--- src/rtl/fifo_rd_packer.sv ---
// fifo_rd_packer: pops FIFO words, packs PACK of them little-endian into one valid/ready beat, with flush of partial beats
module fifo_rd_packer #(
    parameter int DATASIZE = 8,
    parameter int PACK     = 4
) (
    input  logic                     rclk,
    input  logic                     rrst_n,
    input  logic                     rempty,
    input  logic [DATASIZE-1:0]      rdata,
    output logic                     rinc,
    output logic [DATASIZE*PACK-1:0] out_data,
    output logic [PACK-1:0]          out_keep,
    output logic                     out_valid,
    input  logic                     out_ready,
    input  logic                     flush,
    output logic [15:0]              byte_cnt
);
    localparam int LW = $clog2(PACK + 1);
    logic [DATASIZE*(PACK-1)-1:0] acc;
    logic [DATASIZE*PACK-1:0]     acc_ext, beat;
    logic [PACK-1:0]              keep;
    logic [LW-1:0]                cnt, lanes;
    logic                         flush_pend, out_free, eff_flush, load;
    always_comb begin
        out_free  = !out_valid || out_ready;
        eff_flush = flush || flush_pend;
        rinc      = rrst_n && !rempty && !(flush_pend && !out_free) && (cnt < LW'(PACK - 1) || out_free);
        lanes     = cnt + LW'(rinc);
        load      = (rinc && cnt == LW'(PACK - 1)) || (eff_flush && out_free && lanes != '0);
        acc_ext   = {{DATASIZE{1'b0}}, acc};
    end
    // A full beat and a partial flush share one lane mux: filled lanes from acc, this cycle's pop at lane cnt, zeros above
    for (genvar i = 0; i < PACK; i++) begin : g_lane
        assign beat[i*DATASIZE +: DATASIZE] = (LW'(i) < cnt) ? acc_ext[i*DATASIZE +: DATASIZE] :
                                              (rinc && LW'(i) == cnt) ? rdata : '0;
        assign keep[i] = LW'(i) < lanes;
    end
    always_ff @(posedge rclk or negedge rrst_n) begin
        if (!rrst_n) begin
            acc        <= '0;
            cnt        <= '0;
            flush_pend <= 1'b0;
            byte_cnt   <= '0;
            out_data   <= '0;
            out_keep   <= '0;
            out_valid  <= 1'b0;
        end else begin
            if (rinc)
                byte_cnt <= byte_cnt + 16'd1;
            for (int i = 0; i < PACK - 1; i++)
                if (rinc && cnt == LW'(i))
                    acc[i*DATASIZE +: DATASIZE] <= rdata;
            cnt        <= load ? '0 : cnt + LW'(rinc);
            flush_pend <= eff_flush && !out_free;
            if (load) begin
                out_data  <= beat;
                out_keep  <= keep;
                out_valid <= 1'b1;
            end else if (out_ready) begin
                out_valid <= 1'b0;
            end
        end
    end
endmodule

--- config.mk ---
export PLATFORM = ihp-sg13g2
export DESIGN_NAME = fifo_rd_packer
export DESIGN_NICKNAME = d
export VERILOG_FILES = /design/src/rtl/fifo_rd_packer.sv
export SDC_FILE = /design/constraint.sdc
export NUM_CORES = 1
export LEC_CHECK = 0
export BUFFER_PORTS_ARGS = -buffer_cell sg13g2_buf_2
export CAP_MARGIN = 20
export CORE_MARGIN = 20
export CORE_UTILIZATION = 51
export CTS_BUF_LIST = sg13g2_buf_4
export CTS_CLUSTER_SIZE = 7
export DETAILED_ROUTE_END_ITERATION = 7
export GPL_TIMING_DRIVEN = 0
export PLACE_DENSITY_LB_ADDON = 0.3
export RECOVER_POWER = 50
export SLEW_MARGIN = 20
export SYNTH_ARGS = -nofsm -noshare
export SYNTH_HDL_FRONTEND = slang
export SYNTH_SLANG_ARGS = --single-unit
--- constraint.sdc ---
create_clock -name rclk -period 1.2 [get_ports rclk]
set_input_delay 0.24 -clock rclk [delete_from_list [all_inputs] [get_ports rclk]]
set_output_delay 0.24 -clock rclk [all_outputs]
set_load 0.01 [all_outputs]
## Word level (Yosys, flattened, before mapping)

Index checks and enable logic that the tools add are counted.
Widths: inputs -> output; s select.

- Register bits: 81

- Mux-type cells: 11
- Order comparisons: 9
- Equal/unequal tests: 6
- Reductions and logical operators: 25
- Add/subtract/negate cells: 2

Operator list:

| cell | count |
|---|---|
| $mux 8 | 8 |
| $add 16x1->16 const B | 1 |
| $logic_and 1x1->1 | 14 |
| $lt 1x3->1 const A | 4 |
| $lt 2x3->1 const A | 4 |
| $eq 2x3->1 const A | 2 |
| $eq 3x2->1 const B | 2 |
| $logic_not 1->1 | 4 |
| $logic_or 1x1->1 | 4 |
| $add 3x1->3 | 1 |
| $eq 1x3->1 const A | 1 |
| $eq 3x1->1 const B | 1 |
| $logic_not 3->1 | 1 |
| $lt 3x2->1 const B | 1 |
| $mux 3 | 1 |
| $reduce_bool 3->1 | 1 |
| $mux 1 | 2 |
| $reduce_bool 2->1 | 1 |

## Longest topological paths before layout

- Depth after elaboration: 12
- Mapped depth: 8
- Gate-level depth less buffers: 6

## Worst setup path after synthesis

OpenSTA, ideal clock, no wires.

- Kind: reg-to-reg
- Start: reg out_valid
- End: reg out_data[16]
- Period minus slack after synthesis: 1.215 ns
- Cell stages (with the launch flop): 9
- Path buffers: 3
- Data arrival time: 1.093 ns
- Path slack: -0.015 ns
- Setup time: 0.122 ns
- Required time: 1.078 ns
- Path through: dfrbpq_1 nor2b_1 or2_1 buf_1 o21ai_1 and4_1 buf_4 buf_8 mux2_1

- Word-level cells in the longest chain between the ends: 11
- Elaborated cells between the ends (all ways): 17
- Those cells by class: add/sub: 1; mux: 2; reduce/logical: 14

Ends and longest elaborated chain:

| element | RTL line | text |
|---|---|---|
| from (decl) | 13 | `output logic out_valid,` |
| from (signal assigned) | 46 | `out_valid <= 1'b0;` |
| from (signal assigned) | 58 | `out_valid <= 1'b1;` |
| from (signal assigned) | 60 | `out_valid <= 1'b0;` |
| $logic_not 1->1 * | 25 | `out_free = !out_valid \|\| out_ready;` |
| $logic_or 1x1->1 * | 25 |  |
| $logic_not 1->1 | 27 | `rinc = rrst_n && !rempty && !(flush_pend && !out_free) && (cnt < LW'(PACK - 1) \|\| out_free);` |
| $logic_and 1x1->1 | 27 |  |
| $logic_not 1->1 | 27 |  |
| $logic_and 1x1->1 (2 in series) | 27 |  |
| $add 3x1->3 | 28 | `lanes = cnt + LW'(rinc);` |
| $reduce_bool 3->1 | 29 | `load = (rinc && cnt == LW'(PACK - 1)) \|\| (eff_flush && out_free && lanes != '0);` |
| $logic_and 1x1->1 | 29 |  |
| $logic_or 1x1->1 | 29 |  |
| to (signal assigned) | 56 | `out_data <= beat;` |
| to (decl) | 11 | `output logic [DATASIZE*PACK-1:0] out_data,` |

Mark *: on every way between the ends. The rest lies on a longest branch, timed or not.
A chain may end at the register's enable or synchronous reset.

## Final worst setup path

- Start: reg cnt[1]
- End: reg out_data[19]

- Word-level cells in the longest chain between the ends: 7
- Elaborated cells between the ends (all ways): 14
- Those cells by class: add/sub: 1; order compare: 2; eq/ne: 2; mux: 2; reduce/logical: 7

Ends and longest elaborated chain:

| element | RTL line | text |
|---|---|---|
| from (decl) | 22 | `logic [LW-1:0] cnt, lanes;` |
| from (signal assigned) | 53 | `cnt <= load ? '0 : cnt + LW'(rinc);` |
| $lt 3x2->1 | 27 |  |
| $logic_or 1x1->1 | 27 |  |
| $logic_and 1x1->1 | 27 |  |
| $add 3x1->3 | 28 |  |
| $reduce_bool 3->1 | 29 |  |
| $logic_and 1x1->1 | 29 |  |
| $logic_or 1x1->1 | 29 |  |

Parallel ways exist; a longest one is shown, timed or not.

==> results.json <==
{
  "status": "finished with violations",
  "violations": "fanout limit, setup timing",
  "worstHoldPathType": "in2reg",
  "maxSlewViolCount": 0,
  "synthFlopType": "dfrbpq_1",
  "cts_buffer_depth": 2,
  "period_share": 1.129,
  "power_frac_seq": 0.654,
  "vias": 3246,
  "cts_buffers": 17,
  "ant_nets": 0,
  "hold_depth": 3,
  "seq_area_frac_synth": 0.5999,
  "cts.clk_slew.worst_paths_ns": 0.05,
  "power_density_nw_per_um2": 799.3,
  "root_buffer": "buf_4",
  "cts_tree": "done",
  "portBuffers": 66,
  "cts_max_level": 4,
  "yosys.area.top_type": "dfrbpq_1",
  "internal-power_mw": 5.708,
  "synth_area_leaders": "dfrbpq_1 60%, o21ai_1 7.1%, mux2_1 6.6%, nand2_1 6.4%, xnor2_1 2.9%",
  "layout.nets": 524,
  "skew_ns": 0.008741,
  "vdd_drop_max_mv": 7.322,
  "rr_endpoint": "out_data[19]$_DFFE_PN0P_",
  "initial_utilization": 0.5327,
  "maxSlewHeadroom": 0.8970,
  "finalHoldViolCount": 0,
  "crit_type": "reg2reg",
  "dieArea_um2": 23680,
  "dp_hpwl_um": 9687,
  "grt_pass1_vias": 3267,
  "track_usage": 0.08418,
  "core_area_um2": 12420,
  "fin_area_um2": 8985,
  "syn_to_final_growth_pct": 35.82,
  "cap_viol_max_count": 0,
  "die_x_um": 153.9,
  "arrival_ns": 1.52,
  "gp_congestion": 0.5103,
  "setup_viol": 56,
  "grt_pass1_wl_um": 22230,
  "taps": 0,
  "drt_iter0_markers": 285,
  "synthCells": 349,
  "insertion_delay_ns": 0.29,
  "fmax_ghz": 0.7378,
  "cp.required_ns": 1.36,
  "placed_area_um2": 7434,
  "antenna_found_initial": 0,
  "gr-total-overflow": 0,
  "place_ws_ns": -1.145,
  "rr_worst_depth": 11,
  "worstReg2RegStart": "cnt[1]$_DFF_PN0_",
  "layout-drive-gt1-share": 0.3034,
  "grt_max_degree": 17,
  "synth_common_cells": "81 x dfrbpq_1, 58 x nand2_1, 52 x o21ai_1",
  "reg2reg_slack_ns": -0.16,
  "first_pass_iters": 4,
  "cts-hold-fix-buffers": 0,
  "rows": 29,
  "drv_fanout": 1,
  "ys_seq_elements": 81,
  "swShare": 0.2051,
  "wire_per_inst_um": 28.82,
  "io_pins": 67,
  "synth_area_um2": 6615,
  "p_leak_nw": 298.2,
  "vias_per_cell": 6.195,
  "wl_um": 15100,
  "cts.sinks": 81,
  "fin_util": 0.7236,
  "synth_top_area_frac": 0.5999,
  "p_comb_frac": 0.179,
  "cp-start-kind": "flop",
  "worst_hold_startpoint": "rdata[3]",
  "rsz0062_at_grt": "yes",
  "ys_warn_count": 1,
  "layout_min_cycle_time_ns": 1.355,
  "power_frac_clock": 0.167,
  "worst_pin_slew_ns": 0.2584,
  "syn_area_per_cell_um2": 18.96,
  "critPathMaxFanout": 8,
  "fp.dieH_um": 153.9,
  "drc_errors": 0,
  "synth_most_common_cell": "dfrbpq_1",
  "switchingPower_mw": 1.473,
  "antenna_cells": 0,
  "synth_nets": 362,
  "setup_ws_ns": -0.1553,
  "holdPathEnd": "out_data[27]$_DFFE_PN0P_",
  "critPathCaptureType": "flop",
  "synth_cell_types": 31
}
==> cell families (layout without fill, tap and decap cells) <==
| kind of cell | count (synthesis) | in the layout | synth area share |
|---|---|---|---|
| and+or+nand+nor | 109 | 109 | 0.1402 |
| DFF | 81 | 81 | 0.5999 |
| AOI/OAI and AO/OA | 70 | 70 | 0.1001 |
| buffers and inverters | 46 | 221 | 0.05239 |
| muxes | 24 | 24 | 0.06583 |
| xor gates and xnor gates | 19 | 19 | 0.04169 |
==> per-layer routing <==
metal / wire length (um) / global-route usage / up-vias
Metal1: - / - / 1574
Metal2: 7856 / 0.2240 / 1508
Metal3: 6217 / 0.1224 / 161
Metal4: 986 / 0.003291 / 3
Metal5: 44 / 0 / -
==> layout by cell type (no fill, tap or decap), types with 8 or more instances in the layout <==
cell type	netlist	final
nand2_1	58	48
xnor2_1	13	13
a22oi_1	8	8
inv_1	28	42
dfrbpq_1	81	75
buf_1	8	49
buf_8	2	17
nand3_1	9	9
mux2_1	24	24
nand2_2	0	10
buf_16	0	14
buf_4	3	21
buf_2	5	77
o21ai_1	52	52
nor2_1	10	9
==> cell type report <==
cell class	count	area, um2
multi-input combinational	222	2375
inverter	28	154.2
buffer	13	297.6
fill	505	3433
sequential	81	3979
clock buffer	17	246.8
clock inverter	15	81.65
timing repair buffer	148	1851
==> registers in the layout, indices dropped and copies added (netlist names) <==
| signal | flops |
|---|---|
| flush_pend | 1 |
| acc | 24 |
| byte_cnt | 16 |
| cnt | 3 |
| out_data | 32 |
| out_valid | 1 |
| out_keep | 4 |
==> power groups by stage <==
stage | clock network [mW] | logic (mW) | registers, mW
after CTS | 1.21 | 1.22 | 4.68
after global routing | 1.32 | 1.40 | 4.74
final | 1.20 | 1.29 | 4.70
after floorplan | 0 | 0.475 | 4.73
after global placement | 0 | 0.919 | 4.70
after detailed placement | 0 | 0.976 | 4.72
==> per-stage QoR <==
| step | total power [mW] | TNS, ns | instances | hold slack, ns |
|---|---|---|---|---|
| floorplan | 5.208 | 0 | 349 | 0.2626 |
| global placement | 5.621 | -114.03 | 415 | 0.2698 |
| global route | 7.461 | -9.081 | 524 | 0.1157 |
| detailed placement | 5.698 | -68.44 | 444 | 0.2716 |
| CTS | 7.108 | -3.085 | 515 | 0.1221 |
| finish | 7.182 | -5.667 | 524 | 0.1397 |
==> worst max path at each step <==
stage,from,to,cells past startpoint
floorplan,rrst_n,out_data[16]$_DFFE_PN0P_,7
global placement,rrst_n,out_data[16]$_DFFE_PN0P_,7
detailed placement,rrst_n,out_data[19]$_DFFE_PN0P_,12
CTS,cnt[0]$_DFF_PN0_,rinc,7
global route,cnt[1]$_DFF_PN0_,out_data[19]$_DFFE_PN0P_,11
finish,cnt[1]$_DFF_PN0_,out_data[19]$_DFFE_PN0P_,11
==> critical path, stage by stage (launching register included) <==
cell	delay [ns]
dfrbpq_2	0.22
buf_8	0.09
buf_16	0.07
nor2_2	0.04
buf_2	0.09
nand2_2	0.04
a21o_1	0.10
and4_1	0.17
buf_8	0.11
buf_16	0.08
buf_16	0.07
mux2_1	0.15
==> repair_timing <==
action | CTS | global route
gates resized for setup | 91 | 36
gates cloned | 0 | 0
setup buffers | 44 | 18
pin swaps | 13 | 20
endpoints found under the setup margin | 81 | 71
No activity file was read; power rests on OpenSTA's default activity.
